### src/rtl/alu_pkg.sv
// -----------------------------------------------------------------------------
// alu_pkg
// Shared definitions for the execute-stage ALU and the ALU control block that
// produces aluCode: the 4-bit operation codes, the bit positions inside the
// 4-bit flags word, a packed view of that word, and a helper that says which
// codes count as real (non-noop, legal) operations.
// -----------------------------------------------------------------------------
package alu_pkg;

    // Operation codes as driven by ALU control.
    localparam logic [3:0] ALU_NOOP = 4'b0000;
    localparam logic [3:0] ALU_ADD  = 4'b0001;
    localparam logic [3:0] ALU_SUB  = 4'b0010;
    localparam logic [3:0] ALU_AND  = 4'b0011;
    localparam logic [3:0] ALU_OR   = 4'b0100;
    localparam logic [3:0] ALU_SLT  = 4'b0101;

    // Bit positions inside the flags word {illegal, overflow, carry, zero}.
    localparam int unsigned FLAG_ZERO     = 0;
    localparam int unsigned FLAG_CARRY    = 1;
    localparam int unsigned FLAG_OVERFLOW = 2;
    localparam int unsigned FLAG_ILLEGAL  = 3;

    // Packed view of the flags word; field order matches the bit indices above.
    typedef struct packed {
        logic illegal;
        logic overflow;
        logic carry;
        logic zero;
    } alu_flags_t;

    // True for the codes that perform real work (add..slt). These are the
    // only codes that report a zero flag and advance the operation counter.
    function automatic logic is_counted(input logic [3:0] code);
        logic hit;
        case (code)
            ALU_ADD, ALU_SUB, ALU_AND, ALU_OR, ALU_SLT: hit = 1'b1;
            default:                                    hit = 1'b0;
        endcase
        return hit;
    endfunction

endpackage : alu_pkg

### src/rtl/alu_core.sv
// -----------------------------------------------------------------------------
// alu_core
// Purely combinational ALU datapath: maps (aluCode, opA, opB) to a result and
// the {illegal, overflow, carry, zero} flags. No state; the enclosing alu_exec
// registers the outputs and owns the handshake.
//
// Ports
//   aluCode  in   4      operation code (see alu_pkg)
//   opA/opB  in   WIDTH  operands (two's complement where signedness matters)
//   result   out  WIDTH  operation result
//   flags    out  4      {illegal, overflow, carry, zero}
//
// WIDTH must be at least 4.
// -----------------------------------------------------------------------------
module alu_core
    import alu_pkg::*;
#(
    parameter int WIDTH = 16
) (
    input  logic [3:0]       aluCode,
    input  logic [WIDTH-1:0] opA,
    input  logic [WIDTH-1:0] opB,
    output logic [WIDTH-1:0] result,
    output logic [3:0]       flags
);

    // One extra bit on each arithmetic path exposes carry-out / borrow.
    logic [WIDTH:0]   sum_s;
    logic [WIDTH:0]   diff_s;
    logic             slt_s;
    logic [WIDTH-1:0] res_s;
    alu_flags_t       fl_s;

    assign sum_s  = {1'b0, opA} + {1'b0, opB};
    // With a zero-extended subtraction the top bit is set exactly when
    // opA < opB unsigned, which is the borrow we report as carry.
    assign diff_s = {1'b0, opA} - {1'b0, opB};
    assign slt_s  = ($signed(opA) < $signed(opB)) ? 1'b1 : 1'b0;

    // Operation select and flag generation.
    always_comb begin
        res_s = {WIDTH{1'b0}};
        fl_s  = '0;
        case (aluCode)
            ALU_NOOP: begin
                res_s = {WIDTH{1'b0}};
            end
            ALU_ADD: begin
                res_s         = sum_s[WIDTH-1:0];
                fl_s.carry    = sum_s[WIDTH];
                // Signed overflow: same-sign operands, result sign differs.
                fl_s.overflow = (opA[WIDTH-1] == opB[WIDTH-1]) &&
                                (sum_s[WIDTH-1] != opA[WIDTH-1]);
            end
            ALU_SUB: begin
                res_s         = diff_s[WIDTH-1:0];
                fl_s.carry    = diff_s[WIDTH];
                // Signed overflow: opposite-sign operands, result sign
                // differs from the minuend.
                fl_s.overflow = (opA[WIDTH-1] != opB[WIDTH-1]) &&
                                (diff_s[WIDTH-1] != opA[WIDTH-1]);
            end
            ALU_AND: begin
                res_s = opA & opB;
            end
            ALU_OR: begin
                res_s = opA | opB;
            end
            ALU_SLT: begin
                res_s = {{(WIDTH-1){1'b0}}, slt_s};
            end
            default: begin
                res_s        = {WIDTH{1'b0}};
                fl_s.illegal = 1'b1;
            end
        endcase

        // Zero only reflects a real operation; noop/illegal report zero=0
        // even though their result is 0.
        if (is_counted(aluCode)) begin
            fl_s.zero = (res_s == {WIDTH{1'b0}}) ? 1'b1 : 1'b0;
        end else begin
            fl_s.zero = 1'b0;
        end
    end

    assign result = res_s;
    assign flags  = fl_s;

endmodule : alu_core

### src/rtl/alu_exec.sv
// -----------------------------------------------------------------------------
// alu_exec
// Execute-stage ALU with a valid/ready handshake on both sides and a single
// output register. An operation accepted at an edge is presented on the next
// cycle; while the consumer stalls the result is held. A transfer and a new
// accept can happen on the same edge, so a continuously ready consumer sees
// one result per cycle with no bubbles.
//
// Ports
//   clk        in   1      clock, all state updates on the rising edge
//   reset      in   1      synchronous active-high reset
//   in_valid   in   1      an operation is offered
//   in_ready   out  1      the offered operation is taken this cycle
//   aluCode    in   4      operation code (see alu_pkg)
//   opA/opB    in   WIDTH  operands
//   out_valid  out  1      result/flags are valid
//   out_ready  in   1      consumer takes the result this cycle
//   result     out  WIDTH  registered result
//   flags      out  4      registered {illegal, overflow, carry, zero}
//   op_count   out  16     completed add/sub/and/or/slt operations, saturating
// -----------------------------------------------------------------------------
module alu_exec
    import alu_pkg::*;
#(
    parameter int WIDTH = 16
) (
    input  logic             clk,
    input  logic             reset,
    input  logic             in_valid,
    output logic             in_ready,
    input  logic [3:0]       aluCode,
    input  logic [WIDTH-1:0] opA,
    input  logic [WIDTH-1:0] opB,
    output logic             out_valid,
    input  logic             out_ready,
    output logic [WIDTH-1:0] result,
    output logic [3:0]       flags,
    output logic [15:0]      op_count
);

    // Output-register occupancy states.
    localparam logic [0:0] ST_EMPTY = 1'b0;
    localparam logic [0:0] ST_FULL  = 1'b1;

    logic [0:0]       state_q;
    logic [0:0]       state_d;
    logic [WIDTH-1:0] result_q;
    logic [WIDTH-1:0] result_d;
    logic [3:0]       flags_q;
    logic [3:0]       flags_d;
    logic [15:0]      op_count_q;
    logic [15:0]      op_count_d;

    logic             valid_s;
    logic             accept_s;
    logic             transfer_s;
    logic [WIDTH-1:0] alu_result_s;
    logic [3:0]       alu_flags_s;

    alu_core #(
        .WIDTH (WIDTH)
    ) u_core (
        .aluCode (aluCode),
        .opA     (opA),
        .opB     (opB),
        .result  (alu_result_s),
        .flags   (alu_flags_s)
    );

    assign valid_s = (state_q == ST_FULL) ? 1'b1 : 1'b0;

    // Ready whenever the register is free or being emptied this cycle.
    // Reset forces ready high so an upstream offer during reset completes
    // (and is dropped) instead of stalling on a not-yet-cleared register.
    assign in_ready   = reset | ~valid_s | out_ready;
    assign accept_s   = in_valid & in_ready & ~reset;
    assign transfer_s = valid_s & out_ready;

    // Occupancy FSM next-state.
    always_comb begin
        state_d = state_q;
        case (state_q)
            ST_EMPTY: begin
                if (accept_s) begin
                    state_d = ST_FULL;
                end else begin
                    state_d = ST_EMPTY;
                end
            end
            ST_FULL: begin
                if (transfer_s && !accept_s) begin
                    state_d = ST_EMPTY;
                end else begin
                    state_d = ST_FULL;
                end
            end
            default: begin
                state_d = ST_EMPTY;
            end
        endcase
    end

    // Output register load: only an accept replaces the held result; a bare
    // transfer leaves the stale value in place behind out_valid=0.
    always_comb begin
        if (accept_s) begin
            result_d = alu_result_s;
            flags_d  = alu_flags_s;
        end else begin
            result_d = result_q;
            flags_d  = flags_q;
        end
    end

    // Saturating count of accepted real operations.
    always_comb begin
        if (accept_s && is_counted(aluCode) && (op_count_q != 16'hFFFF)) begin
            op_count_d = op_count_q + 16'd1;
        end else begin
            op_count_d = op_count_q;
        end
    end

    // State, output register and counter with synchronous reset.
    always_ff @(posedge clk) begin
        if (reset) begin
            state_q    <= ST_EMPTY;
            result_q   <= {WIDTH{1'b0}};
            flags_q    <= 4'b0000;
            op_count_q <= 16'd0;
        end else begin
            state_q    <= state_d;
            result_q   <= result_d;
            flags_q    <= flags_d;
            op_count_q <= op_count_d;
        end
    end

    assign out_valid = valid_s;
    assign result    = result_q;
    assign flags     = flags_q;
    assign op_count  = op_count_q;

endmodule : alu_exec

### config.mk
export PLATFORM = ihp-sg13g2
export DESIGN_NAME = alu_exec
export DESIGN_NICKNAME = d
export VERILOG_FILES = /design/src/rtl/alu_pkg.sv /design/src/rtl/alu_core.sv /design/src/rtl/alu_exec.sv
export SDC_FILE = /design/constraint.sdc
export NUM_CORES = 1
export LEC_CHECK = 0
export ABC_AREA = 1
export BUFFER_PORTS_ARGS = -buffer_cell sg13g2_buf_4
export CAP_MARGIN = 15
export CORE_MARGIN = 20
export CORE_UTILIZATION = 60
export CTS_CLUSTER_SIZE = 5
export DETAILED_ROUTE_END_ITERATION = 10
export GPL_ROUTABILITY_DRIVEN = 0
export PLACE_DENSITY = 0.95
export SYNTH_ARGS = -nofsm -noshare
export SYNTH_HDL_FRONTEND = slang
export SYNTH_SLANG_ARGS = --single-unit
export TNS_END_PERCENT = 100
### constraint.sdc
create_clock -name clk -period 6.9 [get_ports clk]
set_input_delay 1.38 -clock clk [delete_from_list [all_inputs] [get_ports clk]]
set_output_delay 1.38 -clock clk [all_outputs]
set_load 0.02 [all_outputs]
# Word level (Yosys, flattened, before mapping)
# Index checks and enable logic that the tools add are counted.
word_totals:
  register_bits: 37
  inputBits: 40
  out_inout_bits: 38
classes:
  add_sub_neg: 3
  order_cmp: 1
  n_eq_ne: 10
  mux: 11
  n_bitwise: 10
  reduce_logical: 10
op_table:
  columns: ["cell", "count"]
  rows:
  - ["$pmux W16 S5", 1]
  - ["$add A16 B16 Y17", 1]
  - ["$sub A16 B16 Y17", 1]
  - ["$add A16 B1 Y16 const B", 1]
  - ["$and A16 B16 Y16", 1]
  - ["$logic_not A16 Y1", 1]
  - ["$lt A16 B16 Y1", 1]
  - ["$ne A16 B16 Y1 const B", 1]
  - ["$or A16 B16 Y16", 1]
  - ["$eq A4 B2 Y1 const B", 2]
  - ["$eq A4 B3 Y1 const B", 2]
  - ["$mux W1", 8]
  - ["$reduce_or A6 Y1", 1]
  - ["$logic_and A1 B1 Y1", 5]
  - ["$reduce_or A5 Y1", 1]
  - ["$eq A4 B1 Y1 const B", 1]
  - ["$logic_not A4 Y1", 1]
  - ["$pmux W2 S2", 1]
  - ["$and A1 B1 Y1", 3]
  - ["$ne A1 B1 Y1", 3]
  - ["$not A1 Y1", 3]
  - ["$or A1 B1 Y1", 2]
  - ["$pmux W1 S2", 1]
  - ["$eq A1 B1 Y1", 1]
  - ["$logic_not A1 Y1", 1]

# Longest topological paths before layout
# Gate-level depths: netlist of the first run.
logic_depth:
  word_depth: 10
  mapped_depth: 33
  depth_no_buf: 33

# By module
# A second synthesis of the first run with hierarchy kept.
unflattened:
  cells_unflattened: 526
  hier_area_um2: 5983.5
by_module_without_submodules:
  columns: ["mod", "n_inst", "cells_per_inst", "area_each_um2"]
  rows:
  - ["alu_exec", 1, 217, 3338.5]
  - ["alu_core", 1, 309, 2645.0]

# Least setup slack after synthesis of the first run
# OpenSTA, ideal clock, no wires.
synth_timing:
  path_type: "input to output"
  startpoint: "in reset"
  endpoint: "out in_ready"
  t_arrival_ps: 1848
  slack_ps: 3672
  stages: 4
  path_buffers: 2
  cell_sequence: "buf_4 inv_2 buf_1 nand3_1"
synth_between:
  elab_chain_len: 2
synth_rtl:
  columns: ["item", "line_no", "rtl"]
  rows:
  - ["start: declaration", "alu_exec.sv:28", "input logic reset,"]
  - ["$or A1 B1 Y1 (2 in a row)", "alu_exec.sv:75", "assign in_ready = reset | ~valid_s | out_ready;"]
  - ["end: declaration", "alu_exec.sv:30", "output logic in_ready,"]
# No other way between the ends.

# Worst setup path after layout of the first run
layout_timing:
  startpoint: "in in_valid"
  endpoint: "reg op_count_q[13] (netlist: op_count[13])"
layout_between:
  elab_chain_len: 4
layout_rtl:
  columns: ["item", "line_no", "rtl"]
  rows:
  - ["start: declaration", "alu_exec.sv:29", "input logic in_valid,"]
  - ["$and A1 B1 Y1 (2 in a row)", "alu_exec.sv:76", "assign accept_s = in_valid & in_ready & ~reset;"]
  - ["$logic_and A1 B1 Y1 (2 in a row)", "alu_exec.sv:117", "if (accept_s && is_counted(aluCode) && (op_count_q != 16'hFFFF)) begin"]
  - ["end signal: assignment", "alu_exec.sv:135", "op_count_q <= op_count_d;"]
  - ["end: declaration", "alu_exec.sv:51", "logic [15:0] op_count_q;"]
# No other way between the ends.
# A chain may end at the register's enable or synchronous reset.

==> summary.txt, run 1 <==
Clocking
  • Longest Clk Path Bufs: 2
  • Hold-fix buffers at CTS: 0
  • TritonCTS clock tree: done
  • Post-cts resize count: 0
  • Post-CTS setup buffer count: 0
  • Worst-Skew Late Latency: 0.22 ns
  • Num CTS Buffers: 9
  • Num Clock Sinks: 37
  • Reg clk slew, reported paths: 0.04 ns
  • CTS root buf: buf_4
  • H-tree Lvls: 3

Critical path
  • Most frequent CP cell: inv_2
  • WS Path Type: in2reg
  • Critical path capture point type: flip-flop
  • Slowest CP cell: nand2_1
  • Worst Path Required: 6.99 ns
  • Crit path launch type: primary input
  • CP max stage delay: 0.22 ns
  • Largest fanout on the critical path: 8
  • WP data arrival: 3.55 ns

Finish
  • Area Overhead vs Synth: 24.4%
  • FF/Latch Area: 0.00181 mm²
  • # diodes: 0
  • Final net count: 675
  • Share of layout cells above drive strength 1: 0.226
  • # fillers: 416
  • Multi-input logic area: 0.00337 mm²

Detailed routing
  • Detailed-route via count: 3670
  • Post-route ant nets: 0
  • Post-route DRC: 0
  • Drt total wl: 13300 µm
  • Detailed-route vias per instance: 5.77
  • Initial DRC count: 360
  • WL/cell: 20.9 µm
  • Pre-antenna DRT Iters: 4

Floorplan
  • Boundary pin count: 78
  • Die area: 0.0193 mm²
  • Core area: 0.00930 mm²
  • Initial Util: 0.630
  • Die height: 139 µm
  • # rows: 25
  • Die Wd: 139 µm
  • N_taps: 0

Yosys
  • Netlist cell types: 31
  • Post-Syn Instances: 509
  • Syn avg cell area: 11.5 µm²
  • Top-area cell type share of the netlist area: 0.309
  • Synth area leader: dfrbpq_1
  • Yosys warning count: 1
  • Seq/Total Area, Yosys: 0.309
  • Syn Std Cell Area: 0.00586 mm²
  • Flops & latches, synth: 37
  • Largest cells by area after synthesis: dfrbpq_1 31%, nand2_1 8.5%, nand3_1 8.5%, a21oi_1 7.0%, nor2_1 6.9%

Run status
  • Status: finished, final reports clean

STA
  • Max Slew Vio Count: 0
  • Slew margin rel.: 0.788
  • Fmax: 289 MHz
  • Clk_skew: 0.00290 ns
  • Final hold violation count: 0
  • Final min period: 3.46 ns
  • Setup TNS: 0 ns
  • Final critical-path share of the clock period: 0.501
  • Tightest Pin Transition: 0.531 ns
  • Setup violators final: 0
  • RSZ-0062 raised after global routing: no
  • Max-fanout violation count: 0

GRT
  • Largest net degree at the start of global routing: 9
  • First-pass GRT wire length: 21500 µm
  • Total global routing overflow: 0
  • Initial antenna violation count: 0
  • Total GRT Usage: 0.0949
  • Number of global-route vias before repair: 3436

Power
  • Max VDD drop: 1.48 mV
  • Leakage: 176 nW
  • Power Density: 70.2 mW/mm²
  • Total power: 0.512 mW

Placed design
  • Post-detail-place hpwl: 11100 µm
  • Number of port buffers: 77

Run
  • MaxCap Viol Count: 0

Worst hold path
  • Hold Crit Class: reg2reg
[cells by family after synthesis]
logic type,after synthesis,share of synthesized area
AND/OR/NAND/NOR,289,0.430
buffers and inverters,94,0.115
AO/OA/AOI/OAI,86,0.139
flip-flops,37,0.309
XOR/XNOR,2,0.00495
other,1,0.00124
[cells in the mapped netlist, drive strengths merged]
cell and instances:
a21o 1, a21oi 46, a22oi 16, and2 2, and3 2, buf 14
dfrbpq 37, inv 80, nand2 106, nand2b 23, nand3 55, nand3b 1
nand4 5, nor2 65, nor2b 7, nor3 17, nor4 5, o21ai 23
or4 1, tiehi 1, xnor2 1, xor2 1
[flip-flops by register name, indices dropped and copies added (netlist names)]
signal    cells
op_count     16
flags         4
state_q       1
result       16
[layout make-up]
type | count | share of cell area
clock inverters | 3 | 0.00224
flip-flops and latches | 37 | 0.249
inverters | 80 | 0.0634
repair buffers | 93 | 0.169
tie cells | 37 | 0.0368
clock buffers | 9 | 0.0179
multi-input cells | 377 | 0.462
[worst max-delay path, delay by kind of cell]
kind / cells / cell delay, ns
AOI/OAI and AO/OA: 1 / 0.16
and+or+nand+nor: 17 / 1.59
buffers and inverters: 8 / 0.42
[through the flow]
| step | setup slack [ns] | utilization | hold WS (ns) | std cells | area [µm²] |
|---|---|---|---|---|---|
| floorplan | 3.67 | - | 0.336 | 545 | 6120 |
| global placement | 3.41 | 0.768 | 0.296 | 624 | 7150 |
| detailed placement | 3.30 | 0.768 | 0.303 | 624 | 7150 |
| CTS | 3.48 | 0.784 | 0.316 | 636 | 7290 |
| global route | 3.27 | 0.784 | 0.336 | 636 | 7290 |
| finish | 3.44 | 0.784 | 0.315 | 636 | 7290 |
[layout by cell type, fill, tap and decap left out, drive strengths merged]
cell type and instances:
and3 2, a21o 1, a22oi 16, nor2 65, nand3 55, or4 1, nand3b 1, nand2 106
nor3 17, and2 2, nor4 5, inv 83, nand4 5, xnor2 1, a21oi 46, o21ai 23
tiehi 37, dfrbpq 37, nor2b 7, nand2b 23, xor2 1, buf 102
[layer usage]
| layer | track usage | vias to the layer above | wire [µm] |
|---|---|---|---|
| Metal5 | 0 | - | 0 |
| Metal4 | 0.000962 | 0 | 799 |
| Metal3 | 0.125 | 143 | 5000 |
| Metal2 | 0.272 | 1629 | 7510 |
| Metal1 | - | 1898 | - |
[power by group]
group | internal (mW) | switching [mW]
clock | 0.0491 | 0.0512
combinational | 0.0439 | 0.0620
sequential | 0.301 | 0.00429
[worst paths after layout]
check,start,endpoint,slack [ns],cells after the start
setup / recovery,in_valid,op_count[13],3.44,26
hold / removal,result[0],result[0],0.31,2
setup reg to reg,state_q,op_count[13],4.49,24
hold reg to reg,result[0],result[0],0.31,2
No activity file was read; power rests on OpenSTA's default activity.
==> run 2, diff against run 1 <==
ABC_AREA = 0   (was 1)
CORE_UTILIZATION = 54   (was 60)
PLACE_DENSITY = 0.91   (was 0.95)
clock period = 3 ns   (was 6.9 ns; I/O delays follow)
==> run 2 against run 1 <==
  * Register-to-register slack worse by 3.4 ns
  * Routed wire length is 36% higher
  * Clock power is 120% higher
  * Final area is 20% higher
  * Synthesized area is 30% higher
  * Global-route usage hardly changed
  * Clock skew hardly changed
  * First-iteration DRC count is 46% higher
  * Combinational power grew to 3.1 times the previous value
  * Worst setup slack worse by 3.0 ns
  * Total power is 140% higher
  * Sequential share of layout area is 4.1 points lower
  * Largest cell class unchanged
  * Largest power group unchanged
==> summary.txt, run 2 <==
Finish
  • FF/Latch Area: 0.00181 mm² (unchanged)
  • Final net count: 759 (+12%)
  • # fillers: 681 (+64%)
  • Area Overhead vs Synth: 14.5%
  • # diodes: 0 (unchanged)
  • Share of layout cells above drive strength 1: 0.140 (-0.0861)
  • Commonest non-fill, non-tap cells in the layout: 86 x buf_4, 65 x nor2_1, 62 x o21ai_1
  • Final Non-Filler Cells: 720 (+13%)
  • Util after Layout: 0.650 (-0.134)
  • Commonest non-fill, non-tap cell in the layout: buf_4
  • Multi-input logic area: 0.00499 mm² (+48%)

Critical path
  • Crit path launch type: primary input
  • Largest fanout on the critical path: 7 (-1)
  • Register-to-Register Path Depth: 10 (-58%)
  • WS Path Type: in2reg
  • Critical path capture point type: flip-flop
  • FF-to-FF End: op_count[12]
  • WP data arrival: 2.69 ns (-0.86 ns)
  • Worst Path Required: 3.09 ns (-3.90 ns)
  • Worst R2R Setup Slack: 1.12 ns (-3.37 ns)
  • Crit Reg-Reg Startpoint: op_count[10]

Detailed routing
  • Post-route DRC: 0 (unchanged)
  • Wire length on Metal2: 8830 µm (+18%)
  • Metal3 WL: 7960 µm (+59%)
  • Pre-antenna DRT Iters: 4 (unchanged)
  • Drt total wl: 18100 µm (+36%)
  • Detailed-route vias per instance: 6.76 (+17%)
  • Top Metal Used: Metal5
  • WL/cell: 25.1 µm (+20%)
  • Metal4 WL post-DR: 1270 µm (+58%)
  • Detailed-route via count: 4864 (+33%)
  • Post-route ant nets: 0 (unchanged)
  • Initial DRC count: 525 (+46%)

Run
  • MaxCap Viol Count: 0 (unchanged)

STA
  • Clk_skew: 0.00336 ns (+0.000461 ns)
  • Max-fanout violation count: 0 (unchanged)
  • Fmax: 385 MHz
  • Tightest Pin Transition: 0.375 ns (-0.156 ns)
  • Final critical-path share of the clock period: 0.866
  • Final WS setup: 0.402 ns (-3.04 ns)
  • Max Slew Vio Count: 0 (unchanged)
  • Final min period: 2.60 ns
  • Setup TNS: 0 ns (unchanged)
  • Final hold violation count: 0 (unchanged)
  • Slew margin rel.: 0.850 (+0.0622)
  • RSZ-0062 raised after global routing: no
  • Setup violators final: 0 (unchanged)

Floorplan
  • Die height: 159 µm (+14%)
  • # rows: 30 (+20%)
  • Core area: 0.0134 mm² (+45%)
  • Die Wd: 159 µm (+14%)
  • Boundary pin count: 78 (unchanged)
  • N_taps: 0 (unchanged)
  • Die area: 0.0252 mm² (+31%)
  • Initial Util: 0.568 (-0.0628)

GRT
  • Total global routing overflow: 0 (unchanged)
  • Total GRT Usage: 0.0949 (about the same)
  • Largest net degree at the start of global routing: 9 (unchanged)
  • Number of global-route vias before repair: 4563 (+33%)
  • Initial antenna violation count: 0 (unchanged)
  • First-pass GRT wire length: 28900 µm (+35%)

Clocking
  • CTS root buf: buf_4
  • Post-cts resize count: 0 (unchanged)
  • Longest Clk Path Bufs: 2 (unchanged)
  • H-tree Lvls: 3 (unchanged)
  • Num Clock Sinks: 37 (unchanged)
  • Hold-fix buffers at CTS: 0 (unchanged)
  • Num CTS Buffers: 9 (unchanged)
  • Worst-Skew Late Latency: 0.22 ns (about the same)
  • Reg clk slew, reported paths: 0.04 ns (about the same)
  • Post-CTS setup buffer count: 0 (unchanged)
  • TritonCTS clock tree: done

Yosys
  • Post-Syn Instances: 620 (+22%)
  • Top-area cell type share of the netlist area: 0.238 (-0.0717)
  • Synth area leader: dfrbpq_1
  • Syn Std Cell Area: 0.00763 mm² (+30%)
  • Syn avg cell area: 12.3 µm² (+6.9%)
  • Most frequent cell after synthesis: nor2_1
  • Netlist cell types: 39 (+26%)
  • Most common flop cell mapped by yosys: dfrbpq_1
  • Largest cells by area after synthesis: dfrbpq_1 24%, o21ai_1 7.4%, nor2_1 6.2%, nand2_1 4.9%, a21oi_1 4.8%
  • Flops & latches, synth: 37 (unchanged)
  • Yosys warning count: 1 (unchanged)
  • Top cells by count, synth: 65 x nor2_1, 62 x o21ai_1, 52 x nand2_1, 40 x a21oi_1, 37 x dfrbpq_1
  • Seq/Total Area, Yosys: 0.238 (-0.0717)

Power
  • Leakage: 348 nW (+98%)
  • Max VDD drop: 2.95 mV (+99%)
  • Power Density: 143 mW/mm² (+100%)

Placed design
  • Setup WS pre-CTS: 0.240 ns (-3.06 ns)
  • Number of port buffers: 77 (unchanged)
  • Placed instance count: 708 (+13%)
  • Post-detail-place hpwl: 14800 µm (+34%)

Worst hold path
  • Hold wc startpoint: flags[0]
  • WHS Endpoint: flags[0]
  • Hold Path Depth: 2 (unchanged)
  • Hold Crit Class: reg2reg

Run status
  • Status: finished, final reports clean
==> run 2: cell count changes in the layout (fill, tap and decap cells not counted), moves of 14 or more <==
cell,change
xor2_1,+19
a21o_1,+14
inv_1,-45
a221oi_1,+25
nand3_1,-30
buf_1,+17
nand2_2,-37
o21ai_1,+39
xnor2_1,+14
nand2_1,-17
==> run 2: kinds of logic (layout without fill, tap and decap cells) <==
family | Yosys count | after routing | share of synthesized area
flops | 37 | 37 | 0.238
compound gates | 157 | 157 | 0.215
other cells | 1 | 37 | 0.000951
xor+xnor | 35 | 35 | 0.0666
buf+inv | 87 | 151 | 0.107
simple gates | 295 | 295 | 0.353
mux | 8 | 8 | 0.0190
==> run 2: per-layer routing <==
| metal | track usage | vias to the layer above |
|---|---|---|
| Metal3 | 0.146 | 307 |
| Metal5 | 0 | - |
| Metal2 | 0.245 | 2189 |
| Metal4 | 0.000357 | 5 |
| Metal1 | - | 2363 |
==> run 2: worst max-delay path, stage by stage <==
cell and delay, ns:
buf_4 0.07, buf_1 0.15, nand2b_2 0.10, a221oi_1 0.25, nor3_1 0.15, nor4_2 0.20
nor2_2 0.09, a221oi_1 0.34, nand3b_1 0.15, nand4_1 0.17, nor4_2 0.17, nand4_1 0.14
o21ai_1 0.10
==> run 2: area by class of cell <==
type | instances | share of cell area
multi-input combinational | 495 | 0.571
sequential | 37 | 0.207
inverter | 29 | 0.0187
timing repair buffer | 110 | 0.155
tie | 37 | 0.0307
clock buffer | 9 | 0.0149
clock inverter | 3 | 0.00187
==> run 2: worst max-delay path by stage <==
stage           start       end  cells past startpoint
2_1_floorplan  opB[4]  flags[0]                     13
3_3_place_gp   opB[0]  flags[0]                     13
3_5_place_dp   opB[0]  flags[0]                     13
4_1_cts        opB[0]  flags[0]                     13
5_1_grt        opB[0]  flags[0]                     13
6_report       opB[0]  flags[0]                     13
==> run 2: stage by stage <==
| step | hold WS (ns) | power [mW] | area (µm²) |
|---|---|---|---|
| after floorplan | 0.320 | 0.940 | 7890 |
| after global placement | 0.282 | 1.01 | 8590 |
| after detailed placement | 0.292 | 1.02 | 8590 |
| after CTS | 0.305 | 1.25 | 8740 |
| after global routing | 0.317 | 1.30 | 8740 |
| final | 0.298 | 1.25 | 8740 |
==> run 2: power breakdown <==
group / internal [mW] / switching [mW] / total, mW
logic: 0.138 / 0.195 / 0.333
clock network: 0.113 / 0.111 / 0.224
registers: 0.685 / 0.00635 / 0.692
==> run 3, diff against run 2 <==
--- a/config.mk
+++ b/config.mk
@@ -15,2 +15,3 @@
 export GPL_ROUTABILITY_DRIVEN = 0
+export HOLD_SLACK_MARGIN = 0.15
 export PLACE_DENSITY = 0.91
==> constraint.sdc (replaced) <==
create_clock -name clk -period 3 [get_ports clk]
set_input_delay 0.15 -clock clk [delete_from_list [all_inputs] [get_ports clk]]
set_output_delay 0.15 -clock clk [all_outputs]
set_load 0.02 [all_outputs]
==> run 3 against run 2 <==
  * Routed wire length is 0.61% higher
  * Clock power about the same
  * Core utilization grew 0.14 points
  * Cell count did not move
  * Critical path depth unchanged
  * Die area unchanged
  * Total power about the same
  * Final area grew 0.21%
  * Sequential power hardly changed
  * Largest cell class unchanged
  * Highest routed layer unchanged
==> summary.txt, run 3 (synthesis gave the netlist of run 2 again) <==
Clocking
  • TritonCTS clock tree: done
  • Num Clock Sinks: 37 (unchanged)
  • Reg clk slew, reported paths: 0.04 ns (about the same)
  • Longest Clk Path Bufs: 2 (unchanged)
  • H-tree Lvls: 3 (unchanged)
  • Worst-Skew Late Latency: 0.22 ns (about the same)
  • Num CTS Buffers: 9 (unchanged)
  • Post-cts resize count: 0 (unchanged)
  • CTS root buf: buf_4

GRT
  • Total GRT Usage: 0.0945 (-0.000349)
  • Total global routing overflow: 0 (unchanged)
  • Largest net degree at the start of global routing: 9 (unchanged)
  • First-pass GRT wire length: 28800 µm (-0.52%)
  • Initial antenna violation count: 0 (unchanged)
  • Number of global-route vias before repair: 4495 (-1.5%)

Floorplan
  • Initial Util: 0.568 (unchanged)
  • Die Wd: 159 µm (unchanged)
  • N_taps: 0 (unchanged)
  • Die height: 159 µm (unchanged)
  • Boundary pin count: 78 (unchanged)
  • Die area: 0.0252 mm² (unchanged)
  • Core area: 0.0134 mm² (unchanged)
  • # rows: 30 (unchanged)

Critical path
  • Worst R2R Setup Slack: 1.07 ns (-0.05 ns)
  • Register-to-Register Path Depth: 9 (-1)
  • Largest fanout on the critical path: 6 (-1)
  • Critical path, cell by cell: buf_4 -> buf_1 -> inv_1 -> a221oi_1 -> nor3_1 -> nor4_2 -> nor2_2 -> a221oi_1 -> nand3b_1 -> nand4_1 -> nor4_2 -> nand4_1 -> o21ai_1
  • Crit Reg-Reg Startpoint: state_q
  • Crit path launch type: primary input
  • WP data arrival: 2.25 ns (-0.44 ns)
  • CP max stage delay: 0.36 ns (+0.02 ns)
  • FF-to-FF End: op_count[12]
  • Worst Path Required: 3.09 ns (about the same)
  • Slowest CP cell: a221oi_1
  • Critical path capture point type: flip-flop
  • WS Path Type: in2reg

Worst hold path
  • WHS Endpoint: result[14]
  • Hold Crit Class: in2reg
  • Hold wc startpoint: reset
  • Hold Path Depth: 3 (+1)

STA
  • Max-fanout violation count: 0 (unchanged)
  • Final min period: 2.16 ns (-0.438 ns)
  • Tightest Pin Transition: 0.485 ns (+0.110 ns)
  • Fmax: 463 MHz (+20%)
  • Slew margin rel.: 0.807 (-0.0438)
  • Setup TNS: 0 ns (unchanged)
  • Final critical-path share of the clock period: 0.720 (-0.146)
  • Final hold violation count: 0 (unchanged)
  • Clk_skew: 0.00416 ns (+0.000794 ns)
  • RSZ-0062 raised after global routing: no
  • Max Slew Vio Count: 0 (unchanged)
  • Setup violators final: 0 (unchanged)

Detailed routing
  • Pre-antenna DRT Iters: 4 (unchanged)
  • Post-route DRC: 0 (unchanged)
  • Drt total wl: 18200 µm (+0.61%)
  • Post-route ant nets: 0 (unchanged)
  • Initial DRC count: 366 (-30%)
  • Detailed-route vias per instance: 6.82 (+0.95%)
  • WL/cell: 25.3 µm (+0.61%)
  • Detailed-route via count: 4910 (+0.95%)

Placed design
  • Post-detail-place hpwl: 14800 µm (about the same)
  • Number of port buffers: 77 (unchanged)
  • Placed instance count: 706 (-0.28%)
  • Area post-placement: 0.00858 mm² (-0.17%)

Finish
  • Design area: 0.00876 mm² (+0.21%)
  • Commonest non-fill, non-tap cell in the layout: buf_4
  • Util after Layout: 0.651 (+0.00135)
  • Commonest non-fill, non-tap cells in the layout: 86 x buf_4, 65 x nor2_1, 62 x o21ai_1
  • Share of layout cells above drive strength 1: 0.140 (unchanged)
  • # diodes: 0 (unchanged)
  • Final Non-Filler Cells: 720 (unchanged)
  • Area Overhead vs Synth: 14.8%
  • Final net count: 759 (unchanged)

Power
  • Power Density: 143 mW/mm² (-0.15%)
  • Leakage: 341 nW (-2.1%)
  • Register share of total power: 0.554 (about the same)
  • Net Switching: 0.312 mW (-0.11%)
  • Comb pwr share: 0.268 (about the same)
  • Total power: 1.25 mW (about the same)
  • Sw frac: 0.250 (-0.000432)
  • Clock network fraction of total power: 0.178 (-0.002)
  • Max VDD drop: 4.04 mV (+37%)
  • Cell Int Power: 0.938 mW (+0.12%)

Run
  • MaxCap Viol Count: 0 (unchanged)

Run status
  • Status: finished, final reports clean
## run 3: cell types whose count changed in the layout (fill, tap and decap cells not counted), sizes merged
cell / before / now
buf: 119 / 117
dlygate4sd3: 0 / 2
## run 3: routing by layer
metal,wire length [µm],global-route usage,part of all wire
Metal2,9030,0.248,0.50
Metal5,67,0,0.0037
Metal4,1270,0.00268,0.070
Metal3,7820,0.141,0.43
## run 3: worst max-delay path by stage
stage                         from  endpoint  slack (ns)
after floorplan             opB[4]  flags[0]        1.14
after global placement      opB[0]  flags[0]        0.84
after detailed placement    opB[2]  flags[0]        0.69
after CTS                   opB[2]  flags[0]        0.92
after global routing      in_valid  flags[0]        0.74
final                       opB[2]  flags[0]        0.84
## run 3: cell type report
class | instances | area [µm²]
multi-input combinational | 495 | 4990
inverter | 29 | 163
fill | 729 | 4690
timing repair buffer | 110 | 1380
tie | 37 | 269
clock inverter | 3 | 16.3
sequential | 37 | 1810
clock buffer | 9 | 131
## run 3: worst max-delay path: cells and delay by family
kind	cells	cell delay [ns]
buffers and inverters	3	0.32
and+or+nand+nor	7	1.11
AOI/OAI and AO/OA	3	0.70
## run 3: power groups by stage
| stage | registers, mW | logic [mW] | clock network (mW) |
|---|---|---|---|
| after global placement | 0.699 | 0.312 | 0 |
| final | 0.692 | 0.335 | 0.223 |
| after CTS | 0.692 | 0.327 | 0.227 |
| after global routing | 0.693 | 0.361 | 0.244 |
| after floorplan | 0.706 | 0.233 | 0 |
| after detailed placement | 0.700 | 0.324 | 0 |
## run 3: timing repair
action,CTS,global route
setup buffers,0,0
hold endpoints to repair,2,0
hold buffers,2,0
## run 3: per-stage QoR
| stage | setup WS, ns | hold WS (ns) |
|---|---|---|
| after floorplan | 1.14 | 0.275 |
| after global placement | 0.840 | 0.282 |
| after detailed placement | 0.689 | 0.295 |
| after CTS | 0.917 | 0.158 |
| after global routing | 0.738 | 0.164 |
| final | 0.841 | 0.170 |
